<file path="src/rtl/pipe_stage_fifo.sv">
// Parametrised valid/ack inter-stage buffer with occupancy count, flush and halt.
// Define PIPE_STAGE_FIFO_BYPASS_EN for a zero-latency pass-through while empty.
module pipe_stage_fifo #(
    parameter int unsigned WIDTH = 96,
    parameter int unsigned DEPTH = 2,
    parameter int unsigned CW    = $clog2(DEPTH + 1)
) (
    input  logic             clk,
    input  logic             rst_i,
    input  logic             flush_i,
    input  logic             halt_i,
    input  logic             valid_i,
    output logic             ack_o,
    input  logic [WIDTH-1:0] data_i,
    output logic             valid_o,
    input  logic             ack_i,
    output logic [WIDTH-1:0] data_o,
    output logic [CW-1:0]    count_o
);

    localparam int unsigned   PW       = (DEPTH > 1) ? $clog2(DEPTH) : 1;
    localparam logic [PW-1:0] LAST_PTR = PW'(DEPTH - 1);
    localparam logic [CW-1:0] FULL_CNT = CW'(DEPTH);

    logic [WIDTH-1:0] mem_q [DEPTH];
    logic [PW-1:0]    rd_ptr_q, rd_ptr_d;
    logic [PW-1:0]    wr_ptr_q, wr_ptr_d;
    logic [CW-1:0]    count_q, count_d;

    logic open;
    logic empty;
    logic full;
    logic bypass;
    logic push;
    logic pop;
    logic wr_en;
    logic rd_en;

    assign open  = ~halt_i & ~flush_i;
    assign empty = (count_q == '0);
    assign full  = (count_q == FULL_CNT);

    // ack_o is independent of ack_i: no combinational path from downstream to upstream.
    assign ack_o = ~full & open;

`ifdef PIPE_STAGE_FIFO_BYPASS_EN
    assign bypass = empty & open;
`else
    assign bypass = 1'b0;
`endif

    assign valid_o = bypass ? valid_i : (~empty & open);
    assign data_o  = bypass ? data_i : mem_q[rd_ptr_q];
    assign count_o = count_q;

    assign push = valid_i & ack_o;
    assign pop  = valid_o & ack_i;

    // A bypassed entry consumed in the same cycle never touches storage.
    assign wr_en = push & ~(bypass & ack_i);
    assign rd_en = pop & ~empty;

    always_comb begin
        rd_ptr_d = rd_ptr_q;
        wr_ptr_d = wr_ptr_q;
        count_d  = count_q;
        if (flush_i) begin
            rd_ptr_d = '0;
            wr_ptr_d = '0;
            count_d  = '0;
        end else begin
            if (wr_en) begin
                wr_ptr_d = (wr_ptr_q == LAST_PTR) ? '0 : wr_ptr_q + 1'b1;
            end
            if (rd_en) begin
                rd_ptr_d = (rd_ptr_q == LAST_PTR) ? '0 : rd_ptr_q + 1'b1;
            end
            unique case ({wr_en, rd_en})
                2'b10:   count_d = count_q + 1'b1;
                2'b01:   count_d = count_q - 1'b1;
                default: count_d = count_q;
            endcase
        end
    end

    always_ff @(posedge clk) begin
        if (rst_i) begin
            rd_ptr_q <= '0;
            wr_ptr_q <= '0;
            count_q  <= '0;
        end else begin
            rd_ptr_q <= rd_ptr_d;
            wr_ptr_q <= wr_ptr_d;
            count_q  <= count_d;
        end
    end

    // Storage is cleared only by reset; flush just rewinds the pointers.
    always_ff @(posedge clk) begin
        if (rst_i) begin
            for (int unsigned i = 0; i < DEPTH; i++) begin
                mem_q[i] <= '0;
            end
        end else if (wr_en) begin
            mem_q[wr_ptr_q] <= data_i;
        end
    end

endmodule

</file>
<file path="config.mk">
export PLATFORM = ihp-sg13g2
export DESIGN_NAME = pipe_stage_fifo
export DESIGN_NICKNAME = d
export VERILOG_FILES = /design/src/rtl/pipe_stage_fifo.sv
export SDC_FILE = /design/constraint.sdc
export NUM_CORES = 1
export LEC_CHECK = 0
export ABC_CLOCK_PERIOD_IN_PS = 3230
export BUFFER_PORTS_ARGS = -buffer_cell sg13g2_buf_2
export CORE_UTILIZATION = 45
export CTS_BUF_LIST = sg13g2_buf_4 sg13g2_buf_8
export CTS_CLUSTER_SIZE = 6
export DETAILED_ROUTE_END_ITERATION = 6
export PLACE_DENSITY = 0.75
export RECOVER_POWER = 100
export SLEW_MARGIN = 20
export SYNTH_ARGS = -nofsm -noshare
export SYNTH_HDL_FRONTEND = slang
export SYNTH_SLANG_ARGS = --single-unit
export TNS_END_PERCENT = 10
</file>
<file path="constraint.sdc">
create_clock -name clk -period 3.23 [get_ports clk]
set_input_delay 0.646 -clock clk [delete_from_list [all_inputs] [get_ports clk]]
set_output_delay 0.646 -clock clk [all_outputs]
set_load 0.03 [all_outputs]
</file>
==> results of run 1 <==
## placed cells by master (no fill, tap or decap)
| cell | synthesis | final |
|---|---|---|
| nor2_1 | 1 | 2 |
| nand4_1 | 2 | 2 |
| buf_2 | 5 | 104 |
| nor4_1 | 1 | 1 |
| buf_1 | 28 | 210 |
| a21o_1 | 1 | 1 |
| nor3_1 | 5 | 5 |
| nand3_1 | 1 | 1 |
| and3_1 | 1 | 1 |
| a21oi_2 | 80 | 76 |
| a21oi_1 | 113 | 117 |
| nand2_1 | 244 | 307 |
| or2_2 | 1 | 1 |
| xor2_1 | 1 | 1 |
| a22oi_1 | 1 | 1 |
| nand2b_1 | 3 | 3 |
| buf_8 | 20 | 49 |
| nand2_2 | 140 | 77 |
| and2_1 | 1 | 1 |
| inv_1 | 3 | 8 |
| o21ai_1 | 1 | 1 |
| xnor2_1 | 2 | 2 |
| dfrbpq_1 | 197 | 197 |
| and4_1 | 2 | 2 |
| nand3b_1 | 1 | 1 |
| tiehi | 1 | 197 |
| mux2_1 | 97 | 97 |
## cell type report
type,instances,area [um^2],share of cell area [%]
tie,197,1430,6.49
clock buffer,49,1160,5.25
clock inverter,5,27.2,0.124
sequential,197,9650,43.8
inverter,3,16.3,0.0742
multi-input combinational,700,7270,33.0
timing repair buffer,314,2470,11.2
## power groups by stage
stage | sequential [mW] | clock [mW] | combinational, mW
finish | 3.37 | 1.81 | 0.276
CTS | 3.37 | 1.84 | 0.289
global route | 3.37 | 1.95 | 0.306
floorplan | 3.40 | 0 | 0.190
detailed placement | 3.40 | 0 | 0.287
global placement | 3.40 | 0 | 0.286
## cell usage after synthesis
master,instances
a21o_1,1
a21oi_1,113
a21oi_2,80
a22oi_1,1
and2_1,1
and3_1,1
and4_1,2
buf_1,28
buf_16,15
buf_2,5
buf_4,12
buf_8,20
dfrbpq_1,197
inv_1,3
mux2_1,97
nand2_1,244
nand2_2,140
nand2b_1,3
nand3_1,1
nand3b_1,1
nand4_1,2
nor2_1,1
nor2_2,1
nor3_1,5
nor4_1,1
o21ai_1,1
or2_2,1
tiehi,1
xnor2_1,2
xor2_1,1
## metrics by stage
stage / area, um^2 / utilization, % / total power [mW] / std cells
2_1_floorplan: 20200 / - / 3.58 / 1177
3_3_place_gp: 21300 / 52.2 / 3.68 / 1411
4_1_cts: 22500 / 55.1 / 5.50 / 1465
6_report: 22000 / 54.0 / 5.46 / 1465
3_5_place_dp: 21300 / 52.2 / 3.69 / 1411
5_1_grt: 22000 / 54.0 / 5.62 / 1465
## per-layer routing
layer | wire (um) | track usage, %
Metal2 | 19700 | 20.7
Metal4 | 252 | 0
Metal3 | 16100 | 13.7
Metal5 | 6 | 0
## sequential cells by signal (all words and copies together) (netlist names), named ones only
register	cells
mem_q	192
count_o	2
rd_ptr_q	1
wr_ptr_q	1
## worst register-to-register path: stages, from the launching register on
cell	delay [ns]
dfrbpq_1	0.24
nand2b_1	0.17
and4_1	0.30
buf_1	0.26
buf_1	0.26
buf_1	0.23
nand2_1	0.09
a21oi_1	0.08
## path summary, 6_finish.rpt
| check | to | depth (start not counted) | from | slack [ns] |
|---|---|---|---|---|
| max | data_o[5] | 5 | register | 0.83 |
| max reg2reg | mem_q[1][95] | 7 | count_o[0] | 1.47 |
| min | mem_q[0][24] | 2 | mem_q[0][24] | 0.30 |
| min reg2reg | mem_q[0][24] | 2 | mem_q[0][24] | 0.30 |
## cell families after synthesis
family | after synthesis | synth area share, %
other | 1 | 0.0387
AO/OA/AOI/OAI | 196 | 11.8
AND/OR/NAND/NOR | 404 | 18.7
multiplexers | 97 | 9.37
buffers and inverters | 83 | 8.48
flip-flops | 197 | 51.4
XOR/XNOR | 3 | 0.232
==> results.ini, run 1 <==
[outcome]
status=complete, but fails checks
violations=fanout limit

[clock_tree]
clock_latency_ns=0.30
cts_resized=0
postCtsSetupBuffers=0
hold_buffers=0
cts_tree=done
path_clk_slew_ns=0.03
clock_sinks=197
clockRootBuffer=buf_8
clock_path_buffers=3
cts_buffers=49
htreeDepth=5

[place]
port_buffers=201
dpl.hpwl_um=28500
place.gp.congestion=0.535
place_ws_ns=0.970

[detailed_routing]
avgViaCountPerCell=5.26
wl_per_cell_um=24.6
drcViolationCount=0
ant_nets=0
num_vias=7706
totalWireLength_um=36100
drtIter0Drc=332
dr.pass1.iters=6

[sta]
fin_ws_ns=0.829
hold_slack_ns=0.296
hold_viol=0
fin_crit_ns=2.40
drv_fanout=1
fin_crit_sh_pct=74.3
setup_violations=0
worst_pin_slew_ns=0.397
skew_ns=0.00389
relSlewSlack_pct=84.2
max_freq_ghz=0.417
slew_viol_final=0
tns_ns=0
rsz0062_at_grt=no

[worst_setup_path]
worstPathRequired_ns=2.58
critical_path_buf_inv_count=4
cp.arrival_ns=1.75
critPathKind=reg2out
crit_fanout=8
cp_top_family=buffers and inverters
cp-start-kind=register
timing.critical_path.mode_cell=buf_1
cp_cell_sequence=buf_1, buf_1, buf_1, mux2_1, buf_1
worst_setup_path_end_kind=output pin
cpMaxStageDelayCell=dfrbpq_1
cpPeakStageDelay_ns=0.29

[global_routing]
grt_pass1_wl_um=56800
grt_overflow_total=0
antenna_found_initial=0
grtUsageTotal_pct=8.40
grt_max_degree=17
first_global_vias=8468

[synth]
syn_area_per_cell_um2=19.1
synth_area_leaders=dfrbpq_1 (51%), nand2_1 (9.4%), mux2_1 (9.4%)
synth_cell_types=30
syn-instance-count=981
synth_top_area_cell=dfrbpq_1
seq_area_frac_synth_pct=51.4
yosys_warnings=1
synthesis.area_um2=18800
synth.top_cell.area_share_pct=51.4
ys_ff_latch=197

[power]
power_frac_clock_pct=33.2
p_leak_nw=1260
powerDensity_nw_per_um2=248
combinationalPowerShare_pct=5.0
p_sw_share_pct=16.4
switchingPower_mw=0.894
ir_drop_mv=16.7
cell_internal_pwr_mw=4.56
p_seq_share_pct=61.7

[die]
fp.dieH_um=239
taps=0
die_area_um2=57200
initial_utilization_pct=46.0
ios=202
core-area_um2=40800
num_rows=53
die_w_um=239

[job]
max-cap-violations=0

[finish]
area_growth_pct=17.3
n_antenna_cell=0
fillers=2361
fin_nets=1564
layout-drive-gt1-share_pct=21.0

[worst_hold_path]
min_path_type=reg2reg

Power figures use the tool's default switching activity.
==> inputs of run 2 (changes only) <==
ABC_CLOCK_PERIOD_IN_PS = 2400   (was 3230)
clock period = 2.4 ns   (was 3.23 ns; I/O delays follow)
==> run 2 against run 1 <==
  * The run still ends with fanout limit unresolved
  * Non-clock buffer count increased by 12
  * Clock skew increased by 0.0026 ns
  * Hold slack got worse by 0.0013 ns
  * Critical endpoint is now data_o[36]
==> results.ini, run 2 (synthesized netlist as in run 1, its figures left out) <==
[outcome]
status=complete, but fails checks
violations=fanout limit

[sta]
max_freq_ghz=0.493
hold_viol=0  ; unchanged
rsz0062_at_grt=no
fin_crit_sh_pct=84.5
slew_viol_final=0  ; unchanged
setup_violations=0  ; unchanged
fin_crit_ns=2.03
tns_ns=0  ; unchanged
drv_fanout=1  ; unchanged
skew_ns=0.00649  ; +0.00260 ns
relSlewSlack_pct=89.5  ; +5.3 points
worst_pin_slew_ns=0.264  ; -0.134 ns

[global_routing]
antenna_found_initial=0  ; unchanged
grt_overflow_total=0  ; unchanged
grt_max_degree=17  ; unchanged
grtUsageTotal_pct=8.41  ; about the same
grt_pass1_wl_um=57000  ; +0.25%
first_global_vias=8416  ; -0.61%

[clock_tree]
path_clk_slew_ns=0.03  ; about the same
hold_buffers=0  ; unchanged
cts_resized=0  ; unchanged
clock_sinks=197  ; unchanged
htreeDepth=5  ; unchanged
clockRootBuffer=buf_8
clock_latency_ns=0.30  ; about the same
clock_path_buffers=3  ; unchanged
cts_tree=done
postCtsSetupBuffers=0  ; unchanged
cts_buffers=49  ; unchanged

[power]
combinationalPowerShare_pct=5.0  ; about the same
switchingPower_mw=1.20  ; +35%
power_frac_clock_pct=33.2  ; about the same
ir_drop_mv=22.6  ; +36%
cell_internal_pwr_mw=6.14  ; +35%
p_seq_share_pct=61.7  ; about the same
p_total_mw=7.35  ; +35%
p_leak_nw=1250  ; -0.17%
p_sw_share_pct=16.4  ; about the same
powerDensity_nw_per_um2=333  ; +34%

[job]
max-cap-violations=0  ; unchanged

[worst_setup_path]
crit_fanout=8  ; unchanged
cp.arrival_ns=1.55  ; -0.20 ns
cp-start-kind=register
worst_setup_path_end_kind=output pin
critPathKind=reg2out
r2r_setup_slack_ns=0.80  ; -0.67 ns
worstPathRequired_ns=1.92  ; -0.66 ns

[die]
taps=0  ; unchanged
die_area_um2=57200  ; unchanged
ios=202  ; unchanged
num_rows=53  ; unchanged
core-area_um2=40800  ; unchanged
die_w_um=239  ; unchanged
fp.dieH_um=239  ; unchanged
initial_utilization_pct=46.0  ; unchanged

[place]
port_buffers=201  ; unchanged
dpl.hpwl_um=28700  ; +0.81%
placedCellCount=1423  ; +0.85%
place.gp.congestion=0.541  ; +1.2%

[finish]
fin_nets=1576  ; +0.77%
layout-drive-gt1-share_pct=20.2  ; -0.71 points
max_flop_register=mem_q
multiInputGateArea_um2=7260  ; -0.20%
fillers=2360  ; -0.042%
largest_reg_flops=192  ; unchanged
final_cell_mix=nand2_1 (317), buf_1 (224), dfrbpq_1 (197), tiehi (197), a21oi_1 (113)
regArea_um2=9650  ; unchanged
n_antenna_cell=0  ; unchanged
fin_cells=1477  ; +0.82%
final_common_cell=nand2_1
area_growth_pct=17.6

[detailed_routing]
wl_per_cell_um=24.3  ; -1.2%
ant_nets=0  ; unchanged
num_vias=7725  ; +0.25%
drtIter0Drc=345  ; +3.9%
drcViolationCount=0  ; unchanged
totalWireLength_um=35900  ; -0.35%
dr.pass1.iters=6  ; unchanged
avgViaCountPerCell=5.23  ; -0.57%

[worst_hold_path]
min_path_type=reg2reg

==> run 2: power by group through the flow <==
stage                     Clock [mW]  Combinational, mW  Sequential, mW
after CTS                       2.48              0.392            4.53
final                           2.44              0.371            4.53
after global routing            2.61              0.413            4.53
after detailed placement           0              0.390            4.57
after floorplan                    0              0.256            4.57
after global placement             0              0.387            4.57
==> run 2: layout make-up <==
type / count / share of cell area [%]
clock buffer: 49 / 5.23
clock inverter: 5 / 0.123
inverter: 3 / 0.0739
multi-input combinational: 700 / 32.9
sequential: 197 / 43.7
tie: 197 / 6.47
timing repair buffer: 326 / 11.6
==> run 2: worst max-delay path, stage by stage (launching register included) <==
cell      delay [ns]
dfrbpq_1        0.24
buf_1           0.19
buf_1           0.18
buf_1           0.26
mux2_1          0.23
buf_1           0.14
==> run 2: metal layers <==
layer | wire length (um) | up-vias | track usage [%]
Metal5 | 0 | - | 0
Metal4 | 390 | 0 | 0
Metal3 | 15800 | 60 | 13.2
Metal2 | 19800 | 3467 | 21.2
Metal1 | - | 4198 | -
==> run 2: per-stage QoR <==
| step | setup slack [ns] | instance area, um^2 | utilization [%] | hold WS (ns) |
|---|---|---|---|---|
| finish | 0.373 | 22100 | 54.2 | 0.294 |
| global route | 0.216 | 22100 | 54.2 | 0.305 |
| CTS | 0.397 | 22600 | 55.4 | 0.296 |
| detailed placement | 0.526 | 21400 | 52.5 | 0.288 |
| global placement | 0.528 | 21400 | 52.5 | 0.285 |
| floorplan | 1.06 | 20200 | - | 0.277 |
==> run 2: path summary, 6_finish.rpt <==
check	startpoint	end	cells past startpoint
min reg2reg	mem_q[0][92]	mem_q[0][92]	2
min	mem_q[0][92]	mem_q[0][92]	2
max	register	data_o[36]	5
max reg2reg	count_o[0]	mem_q[1][83]	6
==> inputs of run 3 (changes only) <==
ABC_CLOCK_PERIOD_IN_PS = 1900   (was 2400)
clock period = 1.9 ns   (was 2.4 ns; I/O delays follow)
==> run 3 against run 2 <==
  * The run still ends with fanout limit unresolved
  * Sequential cell count is the same
  * Die area is the same
  * Highest routed layer unchanged
  * Sequential power grew 26%
  * Clock power grew 27%
  * Count of clock-buffer cells in the layout is the same
  * Combinational power grew 30%
  * Total power grew 27%
  * Non-clock buffer count grew 10
  * Via count grew 0.87%
  * Sequential share of layout area shrank 0.46 points
  * Register-to-register slack lost 0.58 ns
  * Largest cell class unchanged
==> results.ini, run 3 (synthesized netlist as in run 1, its figures left out) <==
[outcome]
status=complete, but fails checks
violations=fanout limit

[die]
ios=202  ; unchanged
taps=0  ; unchanged
die_w_um=239  ; unchanged
initial_utilization_pct=46.0  ; unchanged
num_rows=53  ; unchanged
core-area_um2=40800  ; unchanged
fp.dieH_um=239  ; unchanged
die_area_um2=57200  ; unchanged

[worst_setup_path]
crit_fanout=8  ; unchanged
critical_path_buf_inv_count=3  ; -1
cp_top_family=buffers and inverters
cp.arrival_ns=1.34  ; -0.21 ns
worstPathRequired_ns=1.52  ; -0.40 ns
critPathKind=reg2out
cpPeakStageDelay_ns=0.29  ; +0.03 ns
r2r-start=count_o[0]
timing.critical_path.mode_cell=buf_1
cpMaxStageDelayCell=dfrbpq_2
worst_setup_path_end_kind=output pin
cp_cell_sequence=buf_1, buf_2, mux2_1, buf_1
cp-start-kind=register

[place]
dpl.hpwl_um=29300  ; +2.1%
place.gp.congestion=0.540  ; -0.31%
placedCellCount=1433  ; +0.70%
port_buffers=201  ; unchanged
post_dp_cell_area_um2=21700  ; +1.4%

[finish]
layout-drive-gt1-share_pct=23.5  ; +3.3 points
final_common_cell=nand2_1
max_flop_register=mem_q
final_cell_mix=nand2_1 (295), buf_1 (202), tiehi (197), dfrbpq_1 (196), buf_2 (130)
fin_nets=1586  ; +0.63%
design_area_um2=22300  ; +1.1%
final_util_pct=54.8  ; +0.59 points
largest_reg_flops=192  ; unchanged
fin_cells=1487  ; +0.68%
n_antenna_cell=0  ; unchanged
area_growth_pct=18.9

[global_routing]
grt_pass1_wl_um=57900  ; +1.6%
grtUsageTotal_pct=8.60  ; +0.19 points
grt_overflow_total=0  ; unchanged
first_global_vias=8594  ; +2.1%
antenna_found_initial=0  ; unchanged
grt_max_degree=17  ; unchanged

[job]
max-cap-violations=0  ; unchanged

[clock_tree]
clockRootBuffer=buf_8
path_clk_slew_ns=0.03  ; about the same
clock_sinks=197  ; unchanged
clock_latency_ns=0.31  ; about the same
clock_path_buffers=3  ; unchanged
cts_buffers=49  ; unchanged
htreeDepth=5  ; unchanged
cts_tree=done

[power]
powerDensity_nw_per_um2=417  ; +25%
ir_drop_mv=6.65  ; -71%
cell_internal_pwr_mw=7.77  ; +26%
combinationalPowerShare_pct=5.2  ; +0.2 points
switchingPower_mw=1.53  ; +27%
p_leak_nw=1250  ; about the same
p_sw_share_pct=16.5  ; +0.099 points
p_seq_share_pct=61.6  ; about the same
power_frac_clock_pct=33.2  ; about the same

[sta]
drv_fanout=1  ; unchanged
fin_crit_ns=1.72
slew_viol_final=0  ; unchanged
max_freq_ghz=0.581
skew_ns=0.00551  ; -0.000978 ns
rsz0062_at_grt=no
worst_pin_slew_ns=0.274  ; +0.0103 ns
setup_violations=0  ; unchanged
hold_viol=0  ; unchanged
tns_ns=0  ; unchanged
fin_crit_sh_pct=90.6
relSlewSlack_pct=89.1  ; -0.41 points
hold_slack_ns=0.248  ; -0.0468 ns

[detailed_routing]
totalWireLength_um=37100  ; +3.2%
num_vias=7792  ; +0.87%
drtIter0Drc=353  ; +2.3%
wl_metal3_um=16500  ; +4.6%
metal2_length_um=20300  ; +2.6%
drcViolationCount=0  ; unchanged
avgViaCountPerCell=5.24  ; +0.19%
ant_nets=0  ; unchanged
metal4WireLength_um=307  ; -21%
dr.pass1.iters=4  ; -2
wl_per_cell_um=25.0  ; +2.5%

[worst_hold_path]
min_path_type=in2reg
hp-start=data_i[74]

## run 3: changes by cell type in the layout (fill, tap and decap cells not counted), sizes merged
cell | previous run | this run
buf | 375 | 385
## run 3: final timing paths
kind	slack, ns	end	depth (start not counted)
max	0.18	data_o[89]	4
min	0.25	mem_q[1][74]	3
max reg2reg	0.22	mem_q[0][14]	7
min reg2reg	0.29	mem_q[0][91]	2
## run 3: timing repair
item / in CTS / in global routing
gates resized for setup: 1 / 0
endpoints found under the setup margin: 3 / 0
setup buffers: 0 / 0
hold buffers: 0 / 0
## run 3: worst min-delay path, delay by kind of cell
kind | cells | cell delay [ns]
AO/OA/AOI/OAI | 1 | 0.04
buffers and inverters | 1 | 0.07
AND/OR/NAND/NOR | 1 | 0.03
## run 3: final cells by class
class                      count  area (um^2)
tie                          197         1430
inverter                       3         16.3
fill                        2302        18400
clock buffer                  49         1160
timing repair buffer         336         2730
sequential                   197         9650
clock inverter                 5         27.2
multi-input combinational    700         7310
## run 3: power by group through the flow
stage	combinational, mW	sequential, mW	clock [mW]
3_3_place_gp	0.500	5.78	0
3_5_place_dp	0.504	5.78	0
2_1_floorplan	0.323	5.77	0
4_1_cts	0.507	5.73	3.13
6_report	0.484	5.73	3.09
5_1_grt	0.533	5.73	3.31
## run 3: per-layer routing
metal   vias to the layer above  part of all wire, %  GRT usage, %
Metal1                     4212                    -             -
Metal2                     3519                   55          21.3
Metal3                       61                   45          13.9
Metal4                        0                 0.83             0
Metal5                        -                    0             0
## run 3: through the flow
| stage | setup slack, ns | power, mW |
|---|---|---|
| final | 0.178 | 9.30 |
| after global routing | 0.0441 | 9.57 |
| after CTS | 0.158 | 9.36 |
| after detailed placement | 0.222 | 6.28 |
| after global placement | 0.341 | 6.28 |
| after floorplan | 0.662 | 6.09 |
